==> src/rtl/bmp_copy_pkg.sv <==
// Shared types and constants for the BMP ROM-to-RAM copy engine.
// Image sizing constants are also used by the top-level loader controller.
package bmp_copy_pkg;

    localparam int DEF_DATA_W      = 8;
    localparam int DEF_ADDR_W      = 20;
    localparam int BMP_HDR_BYTES   = 54;
    localparam int BMP_IMG_W       = 640;
    localparam int BMP_IMG_H       = 480;
    localparam int BMP_TOTAL_BYTES = BMP_HDR_BYTES + BMP_IMG_W * BMP_IMG_H * 3;

    typedef enum logic [1:0] {
        ST_IDLE,
        ST_RUN,
        ST_DRAIN,
        ST_DONE
    } state_e;

endpackage

==> src/rtl/bmp_copy_engine_if.sv <==
// Control, ROM and RAM signals of the copy engine bundled as one interface.
// master = controller/memory side, slave = engine side.
interface bmp_copy_engine_if #(
    parameter int DATA_W = 8,
    parameter int ADDR_W = 20,
    parameter int PACK   = 1
);
    logic                   start;
    logic                   abort;
    logic [ADDR_W-1:0]      src_base;
    logic [ADDR_W-1:0]      dst_base;
    logic [ADDR_W-1:0]      length;
    logic                   rom_ren;
    logic [ADDR_W-1:0]      rom_addr;
    logic [DATA_W-1:0]      rom_data;
    logic                   ram_wen;
    logic [ADDR_W-1:0]      ram_addr;
    logic [PACK*DATA_W-1:0] ram_wdata;
    logic                   busy;
    logic                   done;

    modport master (
        output start, abort, src_base, dst_base, length, rom_data,
        input  rom_ren, rom_addr, ram_wen, ram_addr, ram_wdata, busy, done
    );

    modport slave (
        input  start, abort, src_base, dst_base, length, rom_data,
        output rom_ren, rom_addr, ram_wen, ram_addr, ram_wdata, busy, done
    );
endinterface

==> src/rtl/bmp_byte_packer.sv <==
// Packs DATA_W bytes little-endian into PACK-byte words; one cycle from last lane to word pulse.
// No backpressure: a byte is accepted every cycle it is valid; flush drops a partial word.
module bmp_byte_packer #(
    parameter int DATA_W = 8,
    parameter int PACK   = 1
) (
    input  logic                   clk,
    input  logic                   rst,
    input  logic                   flush_i,
    input  logic                   byte_vld_i,
    input  logic [DATA_W-1:0]      byte_dat_i,
    input  logic                   byte_last_i,
    output logic                   word_vld_o,
    output logic [PACK*DATA_W-1:0] word_dat_o,
    output logic                   word_last_o
);
    localparam int WORD_W = PACK * DATA_W;

    logic [2:0]        lane_q, lane_d;
    logic [WORD_W-1:0] acc_q, acc_d, word_q, word_d, merged;
    logic              vld_q, vld_d, last_q, last_d;

    always_comb begin
        merged = acc_q | (WORD_W'(byte_dat_i) << (lane_q * DATA_W));
        lane_d = lane_q;
        acc_d  = acc_q;
        word_d = word_q;
        vld_d  = 1'b0;
        last_d = last_q;
        if (flush_i) begin
            lane_d = '0;
            acc_d  = '0;
        end else if (byte_vld_i) begin
            if (lane_q == 3'(PACK - 1) || byte_last_i) begin
                // Accumulator restarts from zero, so a short final word has empty upper lanes.
                word_d = merged;
                vld_d  = 1'b1;
                last_d = byte_last_i;
                lane_d = '0;
                acc_d  = '0;
            end else begin
                acc_d  = merged;
                lane_d = lane_q + 3'd1;
            end
        end
    end

    always_ff @(posedge clk) begin
        if (rst) begin
            lane_q <= '0;
            acc_q  <= '0;
            word_q <= '0;
            vld_q  <= 1'b0;
            last_q <= 1'b0;
        end else begin
            lane_q <= lane_d;
            acc_q  <= acc_d;
            word_q <= word_d;
            vld_q  <= vld_d;
            last_q <= last_d;
        end
    end

    assign word_vld_o  = vld_q;
    assign word_dat_o  = word_q;
    assign word_last_o = last_q;
endmodule

==> src/rtl/bmp_copy_engine.sv <==
// Copies a byte range from image ROM into frame RAM at one ROM read per cycle.
// Final write lands length+ROM_LAT+1 cycles after start; no backpressure, abort cancels.
module bmp_copy_engine
    import bmp_copy_pkg::*;
#(
    parameter int DATA_W  = DEF_DATA_W,
    parameter int ADDR_W  = DEF_ADDR_W,
    parameter int ROM_LAT = 1,
    parameter int PACK    = 1
) (
    input  logic               clk,
    input  logic               rst,
    bmp_copy_engine_if.slave   bus
);
    localparam int WORD_W = PACK * DATA_W;

    state_e              state_q, state_d;
    logic [ADDR_W-1:0]   src_q, src_d, len_q, len_d;
    logic [ADDR_W-1:0]   issued_q, issued_d, rcv_q, rcv_d;
    logic [ADDR_W-1:0]   rom_addr_q, rom_addr_d, ram_addr_q, ram_addr_d;
    logic                rom_ren_q, rom_ren_d;
    logic [ROM_LAT-1:0]  vld_sr_q, vld_sr_d;
    logic                flush, byte_vld, byte_last, word_vld, word_last;
    logic [WORD_W-1:0]   word_dat;

    assign byte_vld  = vld_sr_q[ROM_LAT-1];
    assign byte_last = (rcv_q == len_q - ADDR_W'(1));

    always_comb begin
        state_d    = state_q;
        src_d      = src_q;
        len_d      = len_q;
        issued_d   = issued_q;
        rom_ren_d  = 1'b0;
        rom_addr_d = rom_addr_q;
        ram_addr_d = word_vld ? ram_addr_q + ADDR_W'(1) : ram_addr_q;
        rcv_d      = byte_vld ? rcv_q + ADDR_W'(1) : rcv_q;
        vld_sr_d   = (vld_sr_q << 1) | ROM_LAT'(rom_ren_q);
        flush      = 1'b0;
        case (state_q)
            ST_IDLE: begin
                if (bus.start) begin
                    src_d      = bus.src_base;
                    len_d      = bus.length;
                    ram_addr_d = bus.dst_base;
                    rcv_d      = '0;
                    issued_d   = '0;
                    flush      = 1'b1;
                    if (bus.length != '0) begin
                        state_d    = ST_RUN;
                        rom_ren_d  = 1'b1;
                        rom_addr_d = bus.src_base;
                        issued_d   = ADDR_W'(1);
                    end else begin
                        state_d = ST_DONE;
                    end
                end
            end
            ST_RUN: begin
                if (issued_q == len_q) begin
                    state_d = ST_DRAIN;
                end else begin
                    rom_ren_d  = 1'b1;
                    rom_addr_d = src_q + issued_q;
                    issued_d   = issued_q + ADDR_W'(1);
                end
            end
            ST_DRAIN: begin
                if (word_vld && word_last) state_d = ST_DONE;
            end
            ST_DONE:  state_d = ST_IDLE;
            default:  state_d = ST_IDLE;
        endcase
        // Abort drops reads still in the latency pipe and any partially packed word.
        if (bus.abort && (state_q == ST_RUN || state_q == ST_DRAIN)) begin
            state_d   = ST_IDLE;
            rom_ren_d = 1'b0;
            vld_sr_d  = '0;
            flush     = 1'b1;
        end
    end

    always_ff @(posedge clk) begin
        if (rst) begin
            state_q    <= ST_IDLE;
            src_q      <= '0;
            len_q      <= '0;
            issued_q   <= '0;
            rcv_q      <= '0;
            rom_ren_q  <= 1'b0;
            rom_addr_q <= '0;
            ram_addr_q <= '0;
            vld_sr_q   <= '0;
        end else begin
            state_q    <= state_d;
            src_q      <= src_d;
            len_q      <= len_d;
            issued_q   <= issued_d;
            rcv_q      <= rcv_d;
            rom_ren_q  <= rom_ren_d;
            rom_addr_q <= rom_addr_d;
            ram_addr_q <= ram_addr_d;
            vld_sr_q   <= vld_sr_d;
        end
    end

    bmp_byte_packer #(
        .DATA_W (DATA_W),
        .PACK   (PACK)
    ) u_packer (
        .clk         (clk),
        .rst         (rst),
        .flush_i     (flush),
        .byte_vld_i  (byte_vld && !flush),
        .byte_dat_i  (bus.rom_data),
        .byte_last_i (byte_last),
        .word_vld_o  (word_vld),
        .word_dat_o  (word_dat),
        .word_last_o (word_last)
    );

    assign bus.rom_ren   = rom_ren_q;
    assign bus.rom_addr  = rom_addr_q;
    assign bus.ram_wen   = word_vld;
    assign bus.ram_addr  = ram_addr_q;
    assign bus.ram_wdata = word_dat;
    assign bus.busy      = (state_q == ST_RUN) || (state_q == ST_DRAIN);
    assign bus.done      = (state_q == ST_DONE);
endmodule

==> src/flat_wrapper.sv <==
// flat-port wrapper written by rule: the top's interface ports become plain ports
module bmp_copy_engine_flat import bmp_copy_pkg::*;
#(
    parameter int DATA_W  = DEF_DATA_W,
    parameter int ADDR_W  = DEF_ADDR_W,
    parameter int ROM_LAT = 1,
    parameter int PACK    = 1
)
  (clk, rst, bus_start, bus_abort, bus_src_base, bus_dst_base, bus_length, bus_rom_data, bus_rom_ren, bus_rom_addr, bus_ram_wen, bus_ram_addr, bus_ram_wdata, bus_busy, bus_done);
  bmp_copy_engine_if #(.DATA_W(DATA_W), .ADDR_W(ADDR_W), .PACK(PACK)) bus_i ();
  input  logic clk;
  input  logic rst;
  input wire logic [$bits(bus_i.start)-1:0] bus_start;
  input wire logic [$bits(bus_i.abort)-1:0] bus_abort;
  input wire logic [$bits(bus_i.src_base)-1:0] bus_src_base;
  input wire logic [$bits(bus_i.dst_base)-1:0] bus_dst_base;
  input wire logic [$bits(bus_i.length)-1:0] bus_length;
  input wire logic [$bits(bus_i.rom_data)-1:0] bus_rom_data;
  output wire logic [$bits(bus_i.rom_ren)-1:0] bus_rom_ren;
  output wire logic [$bits(bus_i.rom_addr)-1:0] bus_rom_addr;
  output wire logic [$bits(bus_i.ram_wen)-1:0] bus_ram_wen;
  output wire logic [$bits(bus_i.ram_addr)-1:0] bus_ram_addr;
  output wire logic [$bits(bus_i.ram_wdata)-1:0] bus_ram_wdata;
  output wire logic [$bits(bus_i.busy)-1:0] bus_busy;
  output wire logic [$bits(bus_i.done)-1:0] bus_done;
  assign bus_i.start = bus_start;
  assign bus_i.abort = bus_abort;
  assign bus_i.src_base = bus_src_base;
  assign bus_i.dst_base = bus_dst_base;
  assign bus_i.length = bus_length;
  assign bus_i.rom_data = bus_rom_data;
  assign bus_rom_ren = bus_i.rom_ren;
  assign bus_rom_addr = bus_i.rom_addr;
  assign bus_ram_wen = bus_i.ram_wen;
  assign bus_ram_addr = bus_i.ram_addr;
  assign bus_ram_wdata = bus_i.ram_wdata;
  assign bus_busy = bus_i.busy;
  assign bus_done = bus_i.done;
  bmp_copy_engine #(.DATA_W(DATA_W), .ADDR_W(ADDR_W), .ROM_LAT(ROM_LAT), .PACK(PACK)) u_core (.clk(clk), .rst(rst), .bus(bus_i));
endmodule
==> config.mk <==
export PLATFORM = ihp-sg13g2
export DESIGN_NAME = bmp_copy_engine_flat
export DESIGN_NICKNAME = d
export VERILOG_FILES = /design/src/rtl/bmp_copy_pkg.sv /design/src/rtl/bmp_copy_engine_if.sv /design/src/rtl/bmp_byte_packer.sv /design/src/rtl/bmp_copy_engine.sv /design/src/flat_wrapper.sv
export SDC_FILE = /design/constraint.sdc
export NUM_CORES = 1
export LEC_CHECK = 0
export ABC_AREA = 1
export BUFFER_PORTS_ARGS = -buffer_cell sg13g2_buf_2
export CAP_MARGIN = 0
export CORE_UTILIZATION = 30
export CTS_CLUSTER_DIAMETER = 50
export DETAILED_ROUTE_END_ITERATION = 8
export SKIP_LAST_GASP = 1
export SYNTH_ARGS = -nofsm -noshare
export SYNTH_HDL_FRONTEND = slang
export SYNTH_SLANG_ARGS = --single-unit
==> constraint.sdc <==
create_clock -name clk -period 2.5 [get_ports clk]
set_input_delay 0.375 -clock clk [delete_from_list [all_inputs] [get_ports clk]]
set_output_delay 0.375 -clock clk [all_outputs]
set_load 0.02 [all_outputs]
== Word level (Yosys, flattened, before mapping) ==
Index checks and enable logic that the tools add are counted.

* Output and inout bits: 52
* Word-level logic and storage cells: 81
* ROM bits: 0
* Bits in latches: 0
* Bits of input ports: 72
* Memories: 0
* Memory bits (writable): 0
* Flip-flop bits (word level): 145

* Shifts and indexed selects: 1
* $mul: 0
* $lt $le $gt $ge: 0
* Divide/modulo/power cells: 0
* Bitwise operators: 3
* Reductions and logical operators: 18
* Add/subtract/negate cells: 6
* Equality and inequality tests: 10
* Muxes and demuxes: 29

{| class="wikitable"
|+ Operators by type and width
! kind !! number
|-
| 20-bit two-way mux || 11
|-
| 20-bit case mux with 2 select lines || 2
|-
| 20-bit by 1-bit adder with 20-bit output (second input constant) || 3
|-
| 20-bit == test || 2
|-
| 20-bit adder || 1
|-
| 20-bit nonzero test || 1
|-
| 20-bit by 1-bit subtractor with 20-bit output (second input constant) || 1
|-
| 3-bit AND reduction || 3
|-
| 1-bit two-way mux || 8
|-
| 2-bit two-way mux || 4
|-
| 8-bit two-way mux || 1
|-
| 8-bit bitwise OR || 1
|-
| 2-bit case mux with 4 select lines || 1
|-
| 8-bit by 6-bit << shifter with 8-bit output || 1
|-
| 2-bit by 1-bit inequality test with 1-bit output (second input constant) || 3
|-
| 2-bit == test (second input constant) || 2
|-
| 2-bit inequality test (second input constant) || 2
|-
| 4-bit AND reduction || 1
|-
| 2-bit OR reduction || 2
|-
| 3-bit by 1-bit adder with 3-bit output (second input constant) || 1
|-
| 1-bit logical AND || 3
|-
| 3-bit logical NOT || 1
|-
| 3-bit two-way mux || 1
|-
| 3-bit OR reduction || 1
|-
| other kinds (8) || 10
|}

== Logic depth before layout (Yosys ltp) ==
Gate-level depths: netlist (run 1).

* Depth after elaboration: 8
* Depth in mapped cells: 28
* Depth with buffers taken out: 28

== Cells and area by module ==
A second synthesis (run 1) with hierarchy kept.

* Cell total of the unflattened synthesis: 1051
* Area, all modules: 15111.7 sq um

{| class="wikitable"
|+ By module, submodules not included
! module !! seq. area each (sq um) !! area an instance (sq um) !! times used !! cells each
|-
| bmp_copy_engine || 6074.6 || 13326.3 || 1 || 930
|-
| bmp_byte_packer || 1028.8 || 1785.4 || 1 || 121
|}

== Least setup slack after synthesis (run 1) ==
OpenSTA, ideal clock, no wires.

* Kind: register -> register
* Start: register u_core.u_packer.vld_q (netlist: u_core.u_packer.word_vld_o)
* End: register u_core.ram_addr_q[19] (netlist: u_core.bus.ram_addr[19])
* Stages on the path, launching flop included: 27
* Data arrival time: 2.184 ns
* Setup slack: 0.186 ns
* Period minus slack after synthesis: 2.314 ns
* Data required time: 2.370 ns
* Library setup time: 0.130 ns
* Cells stage by stage: dfrbpq_1 -> nand2_1 -> nor2_1 -> and2_1 -> nand2_2 -> nor2_1 -> inv_1 -> nor2_1 -> inv_1 -> nor2_1 -> inv_1 -> nor2_1 -> inv_1 -> nor2_1 -> inv_1 -> nor2_1 -> and2_1 -> nand2_2 -> nor2_2 -> and2_1 -> nand2_2 -> nor2_2 -> nand2_2 -> nor2_1 -> nand2_1 -> xor2_1 -> a22oi_1

* Word-level cells in the longest chain between the ends: 3

{| class="wikitable"
|+ RTL lines
! what !! RTL line !! source
|-
| from (decl) || bmp_byte_packer.sv:21 || <nowiki>logic vld_q, vld_d, last_q, last_d;</nowiki>
|-
| from (signal assigned) || bmp_byte_packer.sv:59 || <nowiki>vld_q <= vld_d;</nowiki>
|-
| 20-bit two-way mux * || bmp_copy_engine.sv:36 || <nowiki>ram_addr_d = word_vld ? ram_addr_q + ADDR_W'(1) : ram_addr_q;</nowiki>
|-
| 20-bit two-way mux || bmp_copy_engine.sv:42 || <nowiki>if (bus.start) begin</nowiki>
|-
| 20-bit two-way mux * || bmp_copy_engine.sv:40 || <nowiki>case (state_q)</nowiki>
|-
| to (signal assigned) || bmp_copy_engine.sv:102 || <nowiki>ram_addr_q <= ram_addr_d;</nowiki>
|-
| to (decl) || bmp_copy_engine.sv:20 || <nowiki>logic [ADDR_W-1:0] rom_addr_q, rom_addr_d, ram_addr_q, ram_addr_d;</nowiki>
|}

Every way passes the cells marked *; elsewhere a longest branch is shown, timed or not.
A chain may end at the register's enable or synchronous reset.

== Final worst setup path (run 1) ==
* Start: register u_core.len_q[1]
* End: register u_core.u_packer.word_q[0] (netlist: u_core.u_packer.word_dat_o[0])

* Word-level cells in the longest chain between the ends: 4

{| class="wikitable"
|+ RTL lines
! what !! RTL line !! source
|-
| from (decl) || bmp_copy_engine.sv:18 || <nowiki>logic [ADDR_W-1:0] src_q, src_d, len_q, len_d;</nowiki>
|-
| from (signal assigned) || bmp_copy_engine.sv:97 || <nowiki>len_q <= len_d;</nowiki>
|-
| 20-bit by 1-bit subtractor with 20-bit output || bmp_copy_engine.sv:27 || <nowiki>assign byte_last = (rcv_q == len_q - ADDR_W'(1));</nowiki>
|-
| 20-bit == test || bmp_copy_engine.sv:27 ||
|-
| 1-bit logical OR || bmp_byte_packer.sv:34 || <nowiki>if (lane_q == 3'(PACK - 1) || byte_last_i) begin</nowiki>
|-
| 3-bit AND reduction (no line) || n/a ||
|-
| to (signal assigned) || bmp_byte_packer.sv:58 || <nowiki>word_q <= word_d;</nowiki>
|-
| to (decl) || bmp_byte_packer.sv:20 || <nowiki>logic [WORD_W-1:0] acc_q, acc_d, word_q, word_d, merged;</nowiki>
|}

No other way between the ends.

==> results.cfg, run 1 <==
[synth]
synth_common_cells = dfrbpq_1, a21oi_1, nand2_1
synth_most_common_cell = dfrbpq_1
syn_inst = 1027
synth.avg_cell_area_um2 = 14.5
ys_seq_elements = 145
synthTopCellsByArea = dfrbpq_1, a21oi_1, nand2_1
ys_seq_area_share_pct = 47.8
netlist_area_um2 = 14900
yosysTopAreaCell = dfrbpq_1
netlist.area_leader.share_pct = 47.8
yosys_warnings = 1
ys_types = 31
synth-main-ff-cell = dfrbpq_1

[cts]
cts_root_buf = buf_8
clock-sinks = 145
clk_latency_ns = 0.37
clk_pin_slew_ns = 0.03
cts_max_level = 5
cts_buffer_depth = 3
cts_tree = done
cts-buffers-inserted = 49

[grt]
grt.overflow.total = 0
grt_usage_pct = 6.08
antenna_found_initial = 0
grt_pass1_wl_mm = 47.3
grt_pass1_vias = 7362
grt_max_degree = 17

[place]
port_buffers = 123
post_dp_cell_area_um2 = 17100
dpl.hpwl_mm = 24.9
gp_congestion = 0.503

[worst_setup_path]
worstPathRequired_ns = 2.75
reg2reg_slack_ns = 0.20
path_depth = 20
cp_common_cell = nor2_2
arrival_ns = 2.55
cp_num_buf_inv = 4
cp_cell_sequence = nor2_2 -> nand3_1 -> nor2_2 -> nand4_1 -> nor2_2 -> nand3_1 -> nor2_2 -> nand4_1 -> buf_1 -> xnor2_1 -> xnor2_1 -> nor3_2 -> nand4_1 -> buf_2 -> nand2b_2 -> nand2_2 -> buf_8 -> inv_8 -> nor2_1 -> nor3_2
cp-start-kind = register
cpLargestDelayFamily = simple AND/OR/NAND/NOR gates
max_stage_delay_ns = 0.19
r2r-end = u_core.u_packer.word_dat_o[0]
reg2reg_from = u_core.len_q[1]
crit_type = register to register
endpoint_kind = register
crit_path_max_fanout = 8
slowest_stage = dfrbpq_2
r2r_cells = 20

[min_path]
worstHoldPathType = primary input to register
hp-start = bus_dst_base[19]
hold_path_end = u_core.bus.ram_addr[19]
min_delay_path_depth = 3

[cells_and_area]
final_util_pct = 38.7
fin_nets = 1450
drive_above_1_share_pct = 16.2
diodes = 0
fillCellCount = 3130
final_cell_area_um2 = 18900
syn_to_final_growth_pct = 27.0

[floorplan]
die_w_um = 258
core.rowCount = 58
die_h_um = 258
io_pins = 124
start_util_pct = 30.5
die_area_um2 = 66300
core_um2 = 48700
tap_cells = 0

[drt]
drtPass1Iterations = 4
drc = 0
drtAntennaViolNets = 0
route.metal3.wl_mm = 13.4
drt-initial-drc-count = 310
post_drt_wl_per_cell_um = 22.2
via_per_inst = 5.26
drt_wl_total_mm = 30.9
vias = 7315
routed-wl-metal4_um = 848
drt-metal2-wl_mm = 16.6

[timing]
slew_violations = 0
fin_crit_ns = 2.31
max_slew.worst_pin.slew_ns = 0.260
drv_fanout = 1
hold_violations = 0
finClkSkew_ns = 0.00825
finalCritPeriodShare_pct = 92.2
finalSetupViolCount = 0
slew_headroom_pct = 89.6
rsz0062_at_grt = yes
max_freq_mhz = 434
tns_ns = 0

[power]
leakagePower_nw = 1950
ir_worst_vdd_uv = 8640
power.density_nw_per_um2 = 466

[run]
cap_violations = 0

[run_status]
status = finished, violations left
violations = max-fanout violations
-- cell type report --
cell class | instances | area (um2) | area share, %
Tie cell | 145 | 1050 | 5.58
Inverter | 129 | 720 | 3.82
Clock buffer | 49 | 1500 | 7.97
Multi-Input combinational cell | 702 | 6660 | 35.3
Sequential cell | 145 | 7110 | 37.7
Timing Repair Buffer | 206 | 1740 | 9.21
Clock inverter | 15 | 81.6 | 0.433
-- flip-flops by register name, indices dropped and copies added (netlist names) --
name and cells:
u_core.u_packer.word_vld_o 1, u_core.u_packer.word_dat_o 8, u_core.u_packer.word_last_o 1, u_core.state_q 2, u_core.bus.ram_addr 20, u_core.rcv_q 20
u_core.u_packer.lane_q 3, u_core.bus.rom_addr 20, u_core.issued_q 20, u_core.len_q 20, u_core.u_packer.acc_q 8, u_core.src_q 20
u_core.bus.rom_ren 1, u_core.byte_vld 1
-- worst max path at each step --
| stage | start | end |
|---|---|---|
| 4_1_cts | u_core.bus.ram_addr[0] | u_core.bus.ram_addr[19] |
| 3_5_place_dp | u_core.bus.ram_addr[0] | u_core.bus.ram_addr[19] |
| 6_report | u_core.len_q[1] | u_core.u_packer.word_dat_o[0] |
| 5_1_grt | u_core.len_q[1] | u_core.u_packer.word_dat_o[3] |
| 3_3_place_gp | u_core.bus.ram_addr[0] | u_core.bus.ram_addr[19] |
| 2_1_floorplan | u_core.u_packer.word_vld_o | u_core.bus.ram_addr[19] |
-- kinds of logic (layout without fill, tap and decap cells) --
| kind of cell | count (synthesis) | count (layout) | synth area share, % |
|---|---|---|---|
| simple gates | 379 | 379 | 21.7 |
| compound gates | 245 | 245 | 15.2 |
| buf+inv | 179 | 399 | 7.63 |
| flops | 145 | 145 | 47.8 |
| xor+xnor | 78 | 78 | 7.62 |
| other cells | 1 | 145 | 0.0488 |
-- metrics by stage --
step           hold slack (ns)  instances  power [mW]  setup slack (ns)
3_5_place_dp             0.275       1309        6.02            0.0548
3_3_place_gp             0.274       1309        5.99             0.123
5_1_grt                  0.158       1391        9.24           -0.0358
6_report                 0.203       1391        8.79             0.195
2_1_floorplan            0.264       1171        5.33             0.186
4_1_cts                  0.164       1373        8.81            0.0479
-- worst reg2reg max path: stages, from the launching register on --
cell and delay (ns):
dfrbpq_2 0.19, nor2_2 0.09, nand3_1 0.15, nor2_2 0.11
nand4_1 0.15, nor2_2 0.11, nand3_1 0.13, nor2_2 0.11
nand4_1 0.09, buf_1 0.13, xnor2_1 0.12, xnor2_1 0.11
nor3_2 0.11, nand4_1 0.11, buf_2 0.11, nand2b_2 0.04
nand2_2 0.08, buf_8 0.12, inv_8 0.03, nor2_1 0.04
nor3_2 0.06
-- report_power, final --
group	switching (mW)	internal, mW
Sequential	0.219	3.79
Clock	0.845	1.91
Combinational	1.28	0.752
-- timing repair --
item | 4_1_cts | 5_1_grt
setup buffers | 0 | 18
setup endpoints to repair | 0 | 27
gates resized for setup | 0 | 21
hold buffers | 0 | 0
-- placed cells by master (no fill, tap or decap), drive strengths merged, types with 51 or more instances in the layout --
cell,Yosys,routed
o21ai,101,101
tiehi,1,145
inv,129,144
a21oi,135,135
buf,50,255
nand2,133,133
nor2,107,107
xnor2,64,64
dfrbpq,145,145
nor3,51,51
-- layer usage --
| metal | vias to the layer above | part of all wire, % | track usage [%] |
|---|---|---|---|
| Metal5 | - | 0 | 0 |
| Metal4 | 0 | 2.7 | 0.352 |
| Metal3 | 115 | 43 | 9.85 |
| Metal2 | 3175 | 54 | 14.6 |
| Metal1 | 4025 | - | - |
No activity file was read; power rests on OpenSTA's default activity.
==> inputs of run 2 (changes only) <==
==> constraint.sdc (replaced) <==
create_clock -name clk -period 2.75 [get_ports clk]
set_input_delay 0.4125 -clock clk [delete_from_list [all_inputs] [get_ports clk]]
set_output_delay 0.4125 -clock clk [all_outputs]
set_load 0.02 [all_outputs]
==> results.cfg, run 2 (synthesis gave the netlist of run 1 again) <==
[grt]
grt_pass1_wl_mm = 48.0
antenna_found_initial = 0
grt.overflow.total = 0
grt_max_degree = 17
grt_usage_pct = 6.19
grt_pass1_vias = 7353

[cts]
cts_buffer_depth = 3
clk_pin_slew_ns = 0.03
clock-sinks = 145
cts-buffers-inserted = 49
cts_root_buf = buf_8
clk_latency_ns = 0.37
cts_hold_buffers = 0
cts_tree = done
cts_max_level = 5

[worst_setup_path]
cp-start-kind = register
worstPathRequired_ns = 2.98
arrival_ns = 2.74
endpoint_kind = register
reg2reg_slack_ns = 0.24
crit_path_max_fanout = 8
crit_type = register to register

[cells_and_area]
fin_nets = 1426
fin_cells = 1367
final_cell_area_um2 = 18600
syn_to_final_growth_pct = 25.4
drive_above_1_share_pct = 15.5
diodes = 0
fillCellCount = 3148
final_cell_mix = tiehi, dfrbpq_1, inv_1, a21oi_1, nand2_1
final_common_cell = tiehi

[floorplan]
die_area_um2 = 66300
die_h_um = 258
core.rowCount = 58
io_pins = 124
core_um2 = 48700
tap_cells = 0
start_util_pct = 30.5
die_w_um = 258

[drt]
post_drt_wl_per_cell_um = 22.8
route.metal3.wl_mm = 13.3
drt-initial-drc-count = 345
drc = 0
drt_wl_total_mm = 31.1
drt-metal2-wl_mm = 17.0
drtPass1Iterations = 5
via_per_inst = 5.32
vias = 7267
drtAntennaViolNets = 0
routed-wl-metal4_um = 803

[run_status]
status = finished, violations left
violations = max-fanout violations

[place]
port_buffers = 123
dp_cells = 1300
gp_congestion = 0.504
dp_slack_ns = 0.107
post_dp_cell_area_um2 = 17000
dpl.hpwl_mm = 25.2

[timing]
slew_violations = 0
finClkSkew_ns = 0.00543
slew_headroom_pct = 84.2
max_freq_mhz = 399
fin_crit_ns = 2.51
max_slew.worst_pin.slew_ns = 0.396
setup_slack_ns = 0.244
drv_fanout = 1
finalCritPeriodShare_pct = 91.1
hold_violations = 0
finalSetupViolCount = 0
tns_ns = 0

[power]
leakagePower_nw = 1960
total_power_mw = 7.96
ir_worst_vdd_uv = 8760
power.density_nw_per_um2 = 427

[run]
cap_violations = 0

[min_path]
worstHoldPathType = primary input to register
[run 2: final timing paths]
| kind | startpoint | endpoint | depth (start not counted) |
|---|---|---|---|
| hold / removal | bus_src_base[19] | u_core.src_q[19] | 3 |
| hold reg to reg | u_core.u_packer.acc_q[3] | u_core.u_packer.acc_q[3] | 1 |
| setup / recovery | u_core.len_q[1] | u_core.u_packer.word_dat_o[5] | 20 |
| setup reg to reg | u_core.len_q[1] | u_core.u_packer.word_dat_o[5] | 20 |
[run 2: stage by stage]
stage                     utilization, %  hold slack [ns]
after floorplan                        -            0.264
after global placement              34.9            0.269
after detailed placement            34.9            0.275
after CTS                           38.2            0.217
after global routing                38.3            0.223
final                               38.3            0.240
[run 2: power breakdown]
| part | internal, mW | switching, mW |
|---|---|---|
| logic | 0.655 | 1.14 |
| registers | 3.44 | 0.204 |
| clock network | 1.74 | 0.773 |
| total | 5.83 | 2.12 |
[run 2: repair_timing]
item / 4_1_cts / 5_1_grt
hold endpoints to repair: 0 / 0
setup buffers: 0 / 3
setup endpoints to repair: 0 / 18
resized for setup: 0 / 3
[run 2: layer usage]
layer / vias to the layer above / share of wire (%) / track usage, %
Metal5: - / 0.013 / 0
Metal4: 2 / 2.6 / 0.130
Metal2: 3158 / 55 / 15.2
Metal1: 3979 / - / -
Metal3: 128 / 43 / 9.92
[run 2: cell type report]
class                   count  area [um2]  area share (%)
clock inverters            15        81.6           0.438
tie cells                 145        1050            5.65
inverters                 129         717            3.85
clock buffers              49        1500            8.07
repair buffers            182        1560            8.35
multi-input cells         702        6620            35.5
flip-flops and latches    145        7110            38.1
[run 2: worst max-delay path, stage by stage, from the launching register on]
cell      delay [ns]
dfrbpq_1        0.21
nor2_2          0.09
nand3_1         0.17
nor2_2          0.11
nand4_1         0.16
nor2_2          0.11
nand3_1         0.16
nor2_2          0.12
nand2_1         0.10
xnor2_1         0.11
xnor2_1         0.11
nand4_1         0.13
nor3_2          0.09
nand4_1         0.12
buf_2           0.11
nand2b_2        0.04
nand2_2         0.08
buf_2           0.17
inv_8           0.05
nor2_1          0.04
nor3_2          0.08
